[src/rtl/bounce_emu_pkg.sv]
// Shared types and constants for the switch-bounce emulator.
package bounce_emu_pkg;

  typedef enum logic [1:0] {
    IDLE   = 2'd0,
    BOUNCE = 2'd1,
    HOLD   = 2'd2
  } state_t;

  // Fibonacci feedback taps for x^16 + x^14 + x^13 + x^11 + 1 (left shift)
  localparam logic [15:0] LFSR_TAPS    = 16'hB400;
  localparam logic [15:0] DEFAULT_SEED = 16'hACE1;

endpackage

[src/rtl/bounce_lfsr.sv]
// 16-bit Fibonacci LFSR used as a pseudo-random toggle source while bouncing.
module bounce_lfsr
  import bounce_emu_pkg::*;
#(
  parameter logic [15:0] SEED = DEFAULT_SEED
) (
  input  logic        clk,
  input  logic        reset,
  input  logic        advance,
  output logic [15:0] state
);

  always_ff @(posedge clk or posedge reset) begin
    if (reset) begin
      state <= SEED;
    end else if (advance) begin
      state <= {state[14:0], ^(state & LFSR_TAPS)};
    end
  end

endmodule

[src/rtl/bounce_emulator.sv]
// Emulates a bouncing switch bus settling onto a requested clean value.
// Define BOUNCE_EMU_LFSR_EN to take toggle bits from an LFSR instead of an alternating phase.
module bounce_emulator
  import bounce_emu_pkg::*;
#(
  parameter int              WIDTH      = 4,
  parameter int              BOUNCE_LEN = 16,
  parameter int              HOLD_LEN   = 8,
  parameter logic [15:0]     SEED       = DEFAULT_SEED
) (
  input  logic             clk,
  input  logic             reset,
  input  logic [WIDTH-1:0] target,
  input  logic             target_valid,
  output logic             target_ready,
  output logic [WIDTH-1:0] dataBouncy,
  output logic             busy,
  output logic             done
);

  state_t           state_q, state_d;
  logic [7:0]       cnt_q, cnt_d;
  logic [WIDTH-1:0] data_q, data_d;
  logic [WIDTH-1:0] tgt_q, tgt_d;
  logic [WIDTH-1:0] mask_q, mask_d;
  logic             done_q, done_d;
  logic [WIDTH-1:0] src;
  logic             accept;
  logic             in_bounce;

  assign accept       = (state_q == IDLE) && target_valid;
  assign in_bounce    = (state_q == BOUNCE);
  assign target_ready = (state_q == IDLE);
  assign busy         = (state_q != IDLE);
  assign dataBouncy   = data_q;
  assign done         = done_q;

`ifdef BOUNCE_EMU_LFSR_EN
  logic [15:0] lfsr_state;
  logic        lfsr_unused;

  bounce_lfsr #(.SEED(SEED)) u_lfsr (
    .clk     (clk),
    .reset   (reset),
    .advance (in_bounce),
    .state   (lfsr_state)
  );

  assign src         = lfsr_state[WIDTH-1:0];
  assign lfsr_unused = ^lfsr_state;
`else
  logic phase_q;

  // Phase starts at 1 on the first bounce cycle and alternates thereafter
  always_ff @(posedge clk or posedge reset) begin
    if (reset) begin
      phase_q <= 1'b0;
    end else if (accept) begin
      phase_q <= 1'b1;
    end else if (in_bounce) begin
      phase_q <= ~phase_q;
    end
  end

  assign src = {WIDTH{phase_q}};
`endif

  always_ff @(posedge clk or posedge reset) begin
    if (reset) begin
      state_q <= IDLE;
      cnt_q   <= '0;
      data_q  <= '0;
      tgt_q   <= '0;
      mask_q  <= '0;
      done_q  <= 1'b0;
    end else begin
      state_q <= state_d;
      cnt_q   <= cnt_d;
      data_q  <= data_d;
      tgt_q   <= tgt_d;
      mask_q  <= mask_d;
      done_q  <= done_d;
    end
  end

  always_comb begin
    state_d = state_q;
    cnt_d   = cnt_q;
    data_d  = data_q;
    tgt_d   = tgt_q;
    mask_d  = mask_q;
    done_d  = 1'b0;
    case (state_q)
      IDLE: begin
        if (accept) begin
          tgt_d  = target;
          mask_d = target ^ data_q;
          if (|(target ^ data_q)) begin
            state_d = BOUNCE;
            cnt_d   = 8'(BOUNCE_LEN - 1);
          end else begin
            state_d = HOLD;
            cnt_d   = 8'(HOLD_LEN - 1);
          end
        end
      end
      BOUNCE: begin
        if (cnt_q != 8'd0) begin
          // Unchanged bits hold; changed bits show target or its inverse
          data_d = (data_q & ~mask_q) | (mask_q & ~(src ^ tgt_q));
          cnt_d  = cnt_q - 8'd1;
        end else begin
          data_d  = tgt_q;
          state_d = HOLD;
          cnt_d   = 8'(HOLD_LEN - 1);
        end
      end
      HOLD: begin
        data_d = tgt_q;
        if (cnt_q == 8'd0) begin
          state_d = IDLE;
          done_d  = 1'b1;
        end else begin
          cnt_d = cnt_q - 8'd1;
        end
      end
      default: state_d = IDLE;
    endcase
  end

endmodule

[config.mk]
export PLATFORM = ihp-sg13g2
export DESIGN_NAME = bounce_emulator
export DESIGN_NICKNAME = d
export VERILOG_FILES = /design/src/rtl/bounce_emu_pkg.sv /design/src/rtl/bounce_lfsr.sv /design/src/rtl/bounce_emulator.sv
export SDC_FILE = /design/constraint.sdc
export NUM_CORES = 1
export LEC_CHECK = 0
export ABC_AREA = 0
export BUFFER_PORTS_ARGS = -buffer_cell sg13g2_buf_2
export CAP_MARGIN = 20
export CORE_MARGIN = 22
export CORE_UTILIZATION = 37
export DETAILED_ROUTE_END_ITERATION = 8
export PLACE_DENSITY = 0.63
export SETUP_SLACK_MARGIN = 0.4
export SLEW_MARGIN = 10
export SYNTH_ARGS = -nofsm -noshare
export SYNTH_HDL_FRONTEND = slang
export SYNTH_SLANG_ARGS = --single-unit
[constraint.sdc]
create_clock -name clk -period 2.5 [get_ports clk]
set_input_delay 0.125 -clock clk [delete_from_list [all_inputs] [get_ports clk]]
set_output_delay 0.125 -clock clk [all_outputs]
set_load 0.02 [all_outputs]
==> results of run 1 <==
[flip-flops by register name, indices dropped and copies added (netlist names)]
name / flops
phase_q: 1
dataBouncy: 4
cnt_q: 8
tgt_q: 4
state_q: 2
done: 1
mask_q: 4
[area by class of cell]
| type | instances | area, sq um |
|---|---|---|
| multi-input combinational | 100 | 1098 |
| clock buffer | 5 | 72.58 |
| timing repair buffer | 20 | 168.7 |
| inverter | 11 | 59.88 |
| fill | 396 | 3788 |
| sequential | 24 | 1176 |
[how the worst max path moves through the flow]
stage	start	end	slack, ns	cells after the start
5_1_grt	state_q[1]$_DFFE_PP0P_	dataBouncy[3]$_DFFE_PP0P_	1.10	6
3_3_place_gp	state_q[1]$_DFFE_PP0P_	tgt_q[0]$_DFFE_PP0P_	1.27	6
3_5_place_dp	state_q[1]$_DFFE_PP0P_	dataBouncy[0]$_DFFE_PP0P_	1.23	6
4_1_cts	state_q[1]$_DFFE_PP0P_	dataBouncy[0]$_DFFE_PP0P_	1.20	6
2_1_floorplan	state_q[0]$_DFFE_PP0P_	mask_q[3]$_DFFE_PP0P_	1.49	6
6_report	state_q[1]$_DFFE_PP0P_	dataBouncy[3]$_DFFE_PP0P_	1.18	6
[per-layer routing]
metal   wire length, um  global-route usage  vias up
Metal5                0                   0        -
Metal4               55                   0        0
Metal3             1803             0.06093       12
Metal2             2127             0.09091      481
Metal1                -                   -      552
[synth_stat cells]
cell / instances
xnor2_1: 1
nor2_1: 13
nand2_2: 1
or2_1: 2
or2_2: 1
nor3_1: 3
a22oi_1: 1
nand3_1: 13
a21o_1: 6
nor4_2: 2
a221oi_1: 8
a21oi_1: 7
nand4_1: 1
o21ai_1: 5
mux2_1: 8
dfrbpq_1: 24
or4_1: 1
buf_8: 1
nand3b_1: 3
buf_4: 2
nor4_1: 2
xor2_1: 5
nor2b_1: 4
nand2_1: 5
nand2b_1: 2
inv_1: 11
and2_1: 6
buf_2: 2
[stage by stage]
step,instances,util
finish,160,0.4046
global route,160,0.4046
CTS,160,0.4046
floorplan,140,-
detailed placement,155,0.3932
global placement,155,0.3932
[power breakdown]
group          internal [uW]  switching [uW]  total (uW)
sequential               744             104         848
clock                   73.7            78.9         153
combinational            249             292         541
[critical path, stage by stage (launching register included)]
cell and delay (ns):
dfrbpq_1 0.23, buf_1 0.18, xor2_1 0.30, buf_1 0.21
nor2_1 0.05, a21o_1 0.11, a221oi_1 0.09
[logic make-up (layout without fill, tap and decap cells)]
| family | count (synthesis) | in the layout | synth area share |
|---|---|---|---|
| AND/OR/NAND/NOR | 59 | 59 | 0.2302 |
| AO/OA/AOI/OAI | 27 | 27 | 0.1298 |
| flip-flops | 24 | 24 | 0.4891 |
| buffers and inverters | 16 | 36 | 0.05434 |
| multiplexers | 8 | 8 | 0.06038 |
| XOR/XNOR | 6 | 6 | 0.03623 |
==> summary by stage, run 1 <==
Outcome
The flow ran to the end, and the final reports show no timing, DRC or antenna violations.

Logic synthesis
The number of library cell types mapped by synthesis is 28. The cell area after synthesis is about 2400 sq um. The cell count after synthesis came out at 140.

When the netlist entered floorplanning its net count stood at roughly 150. The count of warnings emitted by yosys is 1. Synthesis inferred 24 register bits.

The average instance area after synthesis is around 17 sq um. For this run, the register share of the synthesized area comes to 0.4891. The share of the synthesized area in the top cell type is 0.4891.

Of all cell types, the one taking the most synthesized area is dfrbpq_1. In the post-synthesis netlist, the biggest area contributors are dfrbpq_1 (49%), mux2_1 (6.0%), nand3_1 (4.9%), a221oi_1 (4.8%), nor2_1 (3.9%).

Die
In this run the count of I/O pins placed on the die edge is 14. The initialized floorplan defines 21 standard-cell rows. The die is about 120 um tall. The placeable core region is 6363 sq um.

The starting density of the core is 0.3778. The die covers approximately 16000 sq um. The number of well taps is 0. The floorplan die width is 124.6 um.

Route
Summed over all layers, the routed wires come to 3986 um. The iteration count of the initial detailed-routing pass is 4. Once detail routing completed, the nets flagged for antenna violations numbered 0. For this run, design rule violations remaining after detail routing come to 0. In this run, the number of DRC markers left after iteration 0 of detailed routing was 53. The vias per cell is between 6 and 7. After detailed routing, the average wire length per cell comes to 24.91 um. The routed layout has around 1000 vias.

Global route
The number of antenna violations at the first check in global routing came to 0. The overall fraction of global-route tracks in use is 0.03706. Entering global routing, the biggest net connects 9 pins. The number of global-route vias before repair is roughly 1100. The wire length of the first global-routing pass is about 6500 um. Summed over all layers, the global routing overflow is 0.

Clocking
The count of hold-fix buffers inserted at cts is 0. Counting the buffers created by CTS gives 5. The cell sitting at the root of the clock tree is a buf_4. The largest buffer count on any clock path is 2.

Clock-pin slew was measured on the worst setup and hold paths at roughly 0.050 ns. The count of buffers added by post-CTS timing repair for setup is 0. The latest clock arrival within the worst-skew pair is approximately 0.19 ns.

The number of gates resized after CTS was 0. The number of sinks on the clock net is 24. The CTS tree is built.

CTS built an H-tree with a depth of 2.

Layout
The area added between synthesis and finish is 7.094%. In the layout the commonest cells are dfrbpq_1 (24), nand3_1 (13), nor2_1 (13), buf_2 (13), inv_1 (11). The final net count is about 170. The most frequent standard cell in the layout excluding fill and tap cells is dfrbpq_1.

Summing all non-filler instances in the final layout gives an area of approximately 2600 sq um. Of the cells placed in the final design, the portion with a size suffix greater than 1 is 0.1375. The repair_antennas step left the layout with diodes totalling 0.

Worst setup path
STA classifies the critical path startpoint as a register. The worst endpoint data arrival time is 1.36 ns. Of all nets on the critical path, the largest fanout is 8. The number of cell instances on the worst register-to-register path is 6.

The worst path required time is about 2.5 ns. The origin of the critical flop-to-flop path is state_q[1]$_DFFE_PP0P_. The worst reg2reg path endpoint is dataBouncy[3]$_DFFE_PP0P_. STA classifies the critical path endpoint as a register. The critical path in this run is classified as register to register. The flop-to-flop setup slack is approximately 1.2 ns.

Placed design
The number of buffer cells added on primary ports is 13. The cell area after placement is 2502 sq um. Summed over all nets, the half-perimeter wirelength after detailed placement is about 3100 um.

Routability-driven placement finished with a final weighted congestion of 0.4883. The post-placement setup slack is between 1 and 1.5 ns.

Timing
Dividing the final minimum period by the clock period gives 0.5282. The relative max-transition margin is 0.8533. The final critical-path required period is ~1.3 ns.

The max-slew violation count is 0. Setup violations remaining at the end of the flow were counted as 0. Setup slack on the critical path of the routed design comes to 1.180 ns. The final total negative setup slack is 0 ns. The max-fanout violation count is 0. The minimum hold slack is around 0.14 ns. The final hold violation count was 0. The clock arrives with a little under 0.005 ns of skew. At the pin with the least slew margin, the transition time is about 0.37 ns. Derived from the worst setup path, the maximum achievable clock frequency is 0.7573 GHz. Setup repair after global routing left no endpoint under its margin.

Power
The analysis attributes to cell leakage a power of ~0.25 uW. After layout, the design draws a total of 1541 uW. For this design the ratio of total power to cell area is 598.7 nW/um^2. The worst-case IR drop observed on VDD is between 3000 and 4000 uV.

Min path
The worst hold path was traced through 2 stages. The worst hold path terminates at tgt_q[1]$_DFFE_PP0P_. The path class of the tightest hold or removal check is primary input to register. The beginning of the worst hold path is target[1].

Job
The tool flagged a number of max-cap violations equal to 0.
Note: power is estimated with default switching activity, not from simulation.
==> run 2: changes to the inputs <==
- ABC_AREA: 0 -> 1
- PLACE_DENSITY: 0.63 -> 0.65
- clock period: 2.5 -> 1.1 ns (I/O delays scaled with it)
==> run 2 against run 1 <==
The flow now finishes with violations (setup timing). Routed wire length rose by 7.7%. Via count up 10%. Clock skew down 0.00074 ns. Count of clock-buffer cells in the layout rose by 3. Register-to-register slack lost 1.2 ns. Global-route usage grew 0.34 points. Clock power grew to 2.6 times the previous value. Non-clock buffer count up 37. Critical path depth up 4. Combinational power grew to 3.5 times the previous value. Sequential share of layout area is 8.3 points lower. Critical endpoint is now cnt_q[1]$_DFFE_PP0P_. Highest routed layer unchanged.
==> summary by stage, run 2 <==
Layout
The summed area of non-filler cells in the final layout is 3163 sq um (+23%). The library cell used most frequently in the layout, excluding fill and tap cells, is nand2_1. The antenna cell count is 0 (unchanged).

The core occupancy in the finished layout is 0.4911 (+0.08651). In the layout the commonest cells are nand2_1 (36), buf_1 (31), inv_1 (21), dfrbpq_1 (21), buf_2 (19). The number of flip-flops in the largest register is 8 (unchanged). The share of post-route cells with drive strength above 1 is 0.2609 (+0.1234). More flip-flops sit in one register than any other, and that register is cnt_q. The final net count is 236 (+40%). Compared with the post-synthesis result, the final layout area differs by 28.16%.

Timing
The max-slew violation count was 0 (unchanged). Setup repair after global routing could not meet its margin everywhere. The relative max-transition margin is 0.9114 (+0.05811).

The final critical-path required period is 1.118 ns (-0.2021 ns). The setup violation total in the final timing report came to 4 (+4). The upper clock frequency limit was 0.8942 GHz (+18%).

The max-fanout violation count is 0 (unchanged). The final hold violation count is 0 (unchanged). The final total negative setup slack is -0.04941 ns (-0.04941 ns).

The final clock period utilization by the worst path is 1.017 (+0.4885). The worst-case setup margin in the final layout is -0.01833 ns (-1.198 ns). The transition at the pin with the smallest max-transition slack is 0.2222 ns (-0.1457 ns). The clock skew is 0.004062 ns (-0.0007422 ns).

Logic synthesis
The number of standard cells after synthesis came to 170 (+21%). The synthesis-stage register bit count is 24 (unchanged). The mux cell area share after synthesis came to 0.02941 (-0.03097). Of all cell types, the one taking the most synthesized area is dfrbpq_1. The average instance area after synthesis came to 14.52 sq um (-15%). The post-synthesis compound-gate area fraction is 0.06618 (-0.06362). The number of library cell types mapped by synthesis came to 23 (-18%). The number of nets produced by synthesis came to 177 (+20%).

The count of warnings emitted by yosys is 1 (unchanged). The fraction of synthesized cell area in xor and xnor cells is 0.07059 (+0.03436). By area the synthesized netlist is led by dfrbpq_1 (48%), nand2_1 (12%), nand3_1 (5.5%), inv_1 (5.1%), o21ai_1 (4.4%).

In the synthesized netlist the dominant register cell turns out to be dfrbpq_1. After synthesis, the largest family of logic cells by area is simple AND/OR/NAND/NOR gates. The fraction of the yosys area taken by sequential cells is 0.4765 (-0.01259). The cell area after synthesis is 2468 sq um (+2.6%).

The share of the synthesized area in the top cell type is 0.4765 (-0.01259). Yosys instantiated no cell more often than nand2_1. Ranked by instance count, the synthesized netlist is headed by nand2_1 (42), dfrbpq_1 (24), inv_1 (23). The simple logic cell fraction of the synthesized area was 0.2794 (+0.04922).

Route
The sum of routed wire segments on Metal2 is 2342 um (+10%). The total Metal3 wirelength after detailed routing is 1897 um (+5.2%). The iteration count of the initial detailed-routing pass was 4 (unchanged). The wire length per cell is 18.66 um (-25%). The count of vias placed by the detailed router is 1153 (+10%). The total length of routed Metal4 wires was 51 um (-7.3%). The vias per cell is 5.013 (-23%).

The wire length after detailed routing was 4291 um (+7.7%). The count of nets left with antenna violations after detail routing is 0 (unchanged). The number of design rule violations left after detail routing is 0 (unchanged). The first-iteration detailed-routing DRC count is 39 (-26%).

Clocking
The number of sinks on the clock net is 24 (unchanged). The cell at the root of the clock tree is buf_4. The largest buffer count on any clock path came to 2 (unchanged). The number of H-tree levels is 2 (unchanged). The latest clock arrival within the worst-skew pair was 0.20 ns (about the same). The clock-pin slew of the registers on the worst-case setup and hold paths is 0.05 ns (about the same). The number of clock buffers inserted by TritonCTS was 5 (unchanged).

TritonCTS built the clock tree. The count of hold-fix buffers inserted at cts is 0 (unchanged).

Power
The highest ir drop seen on vdd is 11850 uV (+280%). The total power is 4149 uW (+170%). The leakage component of the power is 0.2207 uW (-11%).

The power density of the placed cells came to 1312 nW/um^2 (+120%).

Min path
The tightest min-delay check is of the primary input to register type.

Worst setup path
The critical path in this run is classified as register to register. The worst setup path is launched from a register. The worst path required time came to 1.18 ns (-1.36 ns). The worst endpoint data arrival time is 1.20 ns (-0.16 ns). The largest driver fanout on the critical path came to 7 (-1). STA classifies the critical path endpoint as a register.

Global route
The largest net degree at the start of global routing is 9 (unchanged). The global routing usage on Metal3 came to 0.06729 (+0.006355). The global routing usage on Metal4 is 0 (unchanged). The overall fraction of global-route tracks in use is 0.04044 (+0.003386). The number of global-route vias before repair is 1226 (+16%). The wire length of the first global-routing pass is 6969 um (+7.7%).

The global routing usage on Metal2 is 0.09801 (+0.007101). In this run the most used layer during global routing was Metal2. The sum of overflow across all layers after global routing was 0 (unchanged).

The number of antenna violations at the first check in global routing is 0 (unchanged).

Die
The starting density of the core is 0.3832 (+0.005391). The placement row count is 21 (unchanged). The area of the die is 15790 sq um (+1.7%). The number of top-level pins was 14 (unchanged). The floorplan die width was 125.7 um (+0.85%). The height of the die is 125.7 um (+0.85%). The number of well taps is 0 (unchanged). The placeable core region was 6439 sq um (+1.2%).

Job
The max capacitance violation total is 0 (unchanged).

Placed design
The post-detailed-placement half-perimeter wirelength is 3094 um (+0.97%). The post-placement setup slack came to -0.03127 ns (-1.257 ns). The placer's final routability congestion estimate is 0.5106 (+4.6%). The number of buffer cells added on primary ports was 13 (unchanged). The cell area after placement came to 2738 sq um (+9.4%).

Outcome
The checks that failed: setup timing. The flow ran to the end, but the final reports show violations.
-- run 2: area by class of cell --
type / instances / area [sq um]
Timing Repair Buffer: 57 / 593.3
Fill cell: 395 / 3277
Clock buffer: 8 / 94.35
Multi-Input combinational cell: 118 / 1161
Inverter: 23 / 132.5
Sequential cell: 24 / 1181
-- run 2: critical path: stages, from the launching register on --
cell      delay (ns)
dfrbpq_2        0.19
nor2_2          0.06
nand3_1         0.11
nor3_2          0.10
nand3_1         0.11
buf_1           0.10
nand2_2         0.04
nand2_2         0.08
buf_8           0.10
o21ai_1         0.04
o21ai_1         0.07
-- run 2: what timing repair did --
action                                  4_1_cts  5_1_grt
cloned                                        0        0
setup buffers                                15        5
resized for setup                            25        6
pin swaps                                     6        4
endpoints found under the setup margin       26       26
-- run 2: final timing paths --
check | from | endpoint | slack, ns | cells past startpoint
setup / recovery | cnt_q[0]$_DFFE_PP0P_ | cnt_q[1]$_DFFE_PP0P_ | -0.02 | 10
hold / removal | target[3] | tgt_q[3]$_DFFE_PP0P_ | 0.06 | 2
setup reg to reg | cnt_q[0]$_DFFE_PP0P_ | cnt_q[1]$_DFFE_PP0P_ | -0.02 | 10
hold reg to reg | cnt_q[7]$_DFFE_PP0P_ | cnt_q[7]$_DFFE_PP0P_ | 0.30 | 2
max in group asynchronous | reset | tgt_q[1]$_DFFE_PP0P_ | 0.63 | 3
min in group asynchronous | reset | done$_DFF_PP0_ | 0.18 | 2
-- run 2: metal layers --
metal | up-vias | part of all wire
Metal1 | 670 | -
Metal2 | 475 | 0.55
Metal3 | 8 | 0.44
Metal4 | 0 | 0.012
Metal5 | - | 0
-- run 2: cell families after synthesis --
kind of cell,after synthesis
DFF,24
AOI/OAI and AO/OA,18
muxes,4
buffers and inverters,28
xor gates and xnor gates,12
and+or+nand+nor,84
-- run 2: power by group --
part / switching, uW / internal (uW)
clock network: 201 / 198
registers: 159 / 1680
logic: 977 / 929
-- run 2: through the flow --
stage | hold slack [ns] | cells
floorplan | 0.1841 | 170
global placement | 0.2571 | 202
detailed placement | 0.2595 | 202
CTS | 0.04345 | 225
global route | 0.04244 | 230
finish | 0.05719 | 230
==> run 3: changes to the inputs <==
- CORE_UTILIZATION: 37 -> 50
- PLACE_DENSITY: 0.65 -> 0.81
==> run 3 against run 2 <==
The run still ends with setup timing unresolved. Sequential cell count stayed put. Worst setup slack worse by 0.068 ns. Sequential power hardly changed. Worst hold slack better by 0.010 ns. Critical endpoint is now cnt_q[3]$_DFFE_PP0P_.
==> summary by stage, run 3 (synthesized netlist as in run 2, its figures left out) <==
Worst setup path
The stage delay of the slowest cell on the critical path came to 0.19 ns (about the same). The worst setup path is launched from a register. STA classifies the critical path endpoint as a register. The worst endpoint data arrival time came to 1.27 ns (+0.07 ns). The flop-to-flop setup slack is -0.09 ns (-0.07 ns).

The most numerous cell on the critical path is nand2_2. The number of cell instances on the worst register-to-register path is 11 (+1). The largest driver fanout on the critical path is 4 (-3). Walking the worst path, the cells encountered are nor2_2 > nand3_1 > nor3_2 > nand3_1 > buf_2 > nand2_2 > nand2_2 > buf_4 > inv_4 > nand2_2 > nor2b_1. Broken down by cell family, the worst path's largest delay share belongs to simple AND/OR/NAND/NOR gates. The worst reg2reg path endpoint is cnt_q[3]$_DFFE_PP0P_. The sum of buffers and inverters on the critical path is 3 (+1).

The worst path required time is 1.18 ns (about the same). The critical path start-end classification is register to register. The origin of the critical flop-to-flop path is cnt_q[1]$_DFFE_PP0P_. The slowest stage of the critical path belongs to the cell dfrbpq_2.

Placed design
The number of buffer cells added on primary ports is 13 (unchanged). The post-detailed-placement half-perimeter wirelength is 3470 um (+12%). The placer's final routability congestion estimate came to 0.4638 (-9.2%).

Global route
The overall fraction of global-route tracks in use is 0.05806 (+0.01762). The number of antenna violations at the first check in global routing came to 0 (unchanged). The largest net degree at the start of global routing is 9 (unchanged). The sum of overflow across all layers after global routing came to 0 (unchanged). The number of global-route vias before repair is 1288 (+5.1%).

The wire length of the first global-routing pass is 8200 um (+18%).

Power
The highest ir drop seen on vdd is 10750 uV (-9.3%). The switching share of total power is 0.3420 (+0.01989). The relative contribution of sequential cells to total power is 0.407 (-0.037). The design internal power is 3023 uW (+7.5%). The power density of the placed cells was 1390 nW/um^2 (+6.0%).

The clock network fraction of design power is 0.085 (-0.011). The leakage component of the power is 0.1273 uW (-42%). The combinational power share is 0.508 (+0.049). The switching power of the nets is 1571 uW (+18%).

Timing
The clock skew came to 0.007895 ns (+0.003832 ns). The transition at the pin with the smallest max-transition slack came to 0.1770 ns (-0.04529 ns). The final hold violation count came to 0 (unchanged). The final critical-path required period is 1.187 ns (+0.06826 ns). The setup violation total in the final timing report is 10 (+6). The worst-case setup margin in the final layout is -0.08659 ns (-0.06826 ns). Setup repair after global routing could not meet its margin everywhere.

The upper clock frequency limit is 0.8428 GHz (-5.8%). The minimum hold slack is 0.06763 ns (+0.01044 ns). The max-fanout violation count was 0 (unchanged). The max-slew violation count came to 0 (unchanged). The relative max-transition margin is 0.9294 (+0.01806). The final total negative setup slack is -0.4676 ns (-0.4182 ns). The final clock period utilization by the worst path is 1.079 (+0.06206).

Die
The number of top-level pins came to 14 (unchanged). The floorplan die width was 114.3 um (-9.1%). The placement row count is 18 (-14%).

The number of well taps came to 0 (unchanged). The height of the die is 114.3 um (-9.1%). The area of the die is 13050 sq um (-17%).

The placeable core region is 4768 sq um (-26%). The starting density of the core was 0.5175 (+0.1343).

Route
The count of vias placed by the detailed router was 1358 (+18%). The wire length per cell came to 23.63 um (+27%). The vias per cell came to 6.009 (+20%). The iteration count of the initial detailed-routing pass is 4 (unchanged).

The first-iteration detailed-routing DRC count came to 154 (+290%). The wire length after detailed routing is 5340 um (+24%). The count of nets left with antenna violations after detail routing was 0 (unchanged). The number of design rule violations left after detail routing was 0 (unchanged).

Clocking
The number of clock buffers inserted by TritonCTS was 5 (unchanged). The number of H-tree levels is 2 (unchanged). The clock-pin slew of the registers on the worst-case setup and hold paths is 0.05 ns (about the same). The largest buffer count on any clock path is 2 (unchanged). TritonCTS built the clock tree. The count of hold-fix buffers inserted at cts is 0 (unchanged). The number of sinks on the clock net was 24 (unchanged). The tree is rooted in a buf_4. The latest clock arrival within the worst-skew pair is 0.20 ns (about the same).

Layout
The count of fill cells added during filler insertion is 184 (-53%). The antenna cell count is 0 (unchanged). The register with the most flip-flops in the final layout is cnt_q. The multi-input logic area was 1205 sq um (+3.7%). The area of all sequential standard cells is 1183 sq um (+0.15%). The share of post-route cells with drive strength above 1 came to 0.3540 (+0.09311).

Relative to the synthesized area, the layout overhead comes to 33.90%. The number of flip-flops in the largest register is 8 (unchanged). The library cell used most frequently in the layout, excluding fill and tap cells, is buf_1. The final net count is 232 (-1.7%). In the layout the commonest cells are buf_1 (24), nand2_1 (23), nand2_2 (22), dfrbpq_1 (20), buf_2 (19).

Min path
The number of stages on the worst hold path came to 2 (unchanged). For hold timing, the worst endpoint is tgt_q[0]$_DFFE_PP0P_. The worst hold path class is primary input to register. The beginning of the worst hold path is target[0].

Outcome
The flow ran to the end, but the final reports show violations. The checks that failed: setup timing.

Job
The max capacitance violation total came to 0 (unchanged).
run 3: layout make-up:
type	count	area share
multi-input cells	118	0.3646
flip-flops and latches	24	0.3580
repair buffers	53	0.2054
inverters	23	0.04338
clock buffers	8	0.02856
run 3: layer usage:
layer   vias to the layer above  GRT usage  wire length (um)
Metal1                      665          -                 -
Metal2                      614     0.1681              2874
Metal3                       77    0.07553              1991
Metal4                        2   0.001528               468
Metal5                        -          0                 6
run 3: power by group through the flow:
stage / clock network [uW] / registers, uW / logic, uW
final: 392 / 1870 / 2330
after global placement: 0 / 1860 / 1430
after CTS: 402 / 1860 / 2030
after global routing: 430 / 1890 / 2500
after detailed placement: 0 / 1880 / 1500
after floorplan: 0 / 1840 / 1160
run 3: through the flow:
step	setup WS, ns	instance area [sq um]	instances	utilization	total power [uW]
6_report	-0.08659	3304	226	0.6929	4594
2_1_floorplan	0.04551	2518	170	-	2999
4_1_cts	-0.01488	3179	224	0.6667	4290
5_1_grt	-0.1381	3304	226	0.6929	4820
3_5_place_dp	-0.07505	2718	199	0.5700	3381
3_3_place_gp	-0.01014	2718	199	0.5700	3294
run 3: worst max-delay path by stage:
stage | from | endpoint | slack [ns] | cells after the start
floorplan | cnt_q[0]$_DFFE_PP0P_ | dataBouncy[0]$_DFFE_PP0P_ | 0.05 | 10
CTS | cnt_q[0]$_DFFE_PP0P_ | dataBouncy[3]$_DFFE_PP0P_ | -0.01 | 10
finish | cnt_q[1]$_DFFE_PP0P_ | cnt_q[3]$_DFFE_PP0P_ | -0.09 | 11
detailed placement | cnt_q[0]$_DFFE_PP0P_ | dataBouncy[3]$_DFFE_PP0P_ | -0.08 | 10
global route | cnt_q[1]$_DFFE_PP0P_ | cnt_q[3]$_DFFE_PP0P_ | -0.14 | 11
global placement | cnt_q[0]$_DFFE_PP0P_ | dataBouncy[3]$_DFFE_PP0P_ | -0.01 | 10
run 3: timing repair:
item / in CTS / in global routing
hold endpoints to repair: 0 / 0
setup buffers: 17 / 2
pin swaps: 7 / 6
endpoints found under the setup margin: 26 / 26
resized for setup: 31 / 23
run 3: worst register-to-register path, stage by stage (launching register included):
cell and delay (ns):
dfrbpq_2 0.19, nor2_2 0.06, nand3_1 0.11, nor3_2 0.10, nand3_1 0.12, buf_2 0.12
nand2_2 0.04, nand2_2 0.07, buf_4 0.09, inv_4 0.03, nand2_2 0.04, nor2b_1 0.08
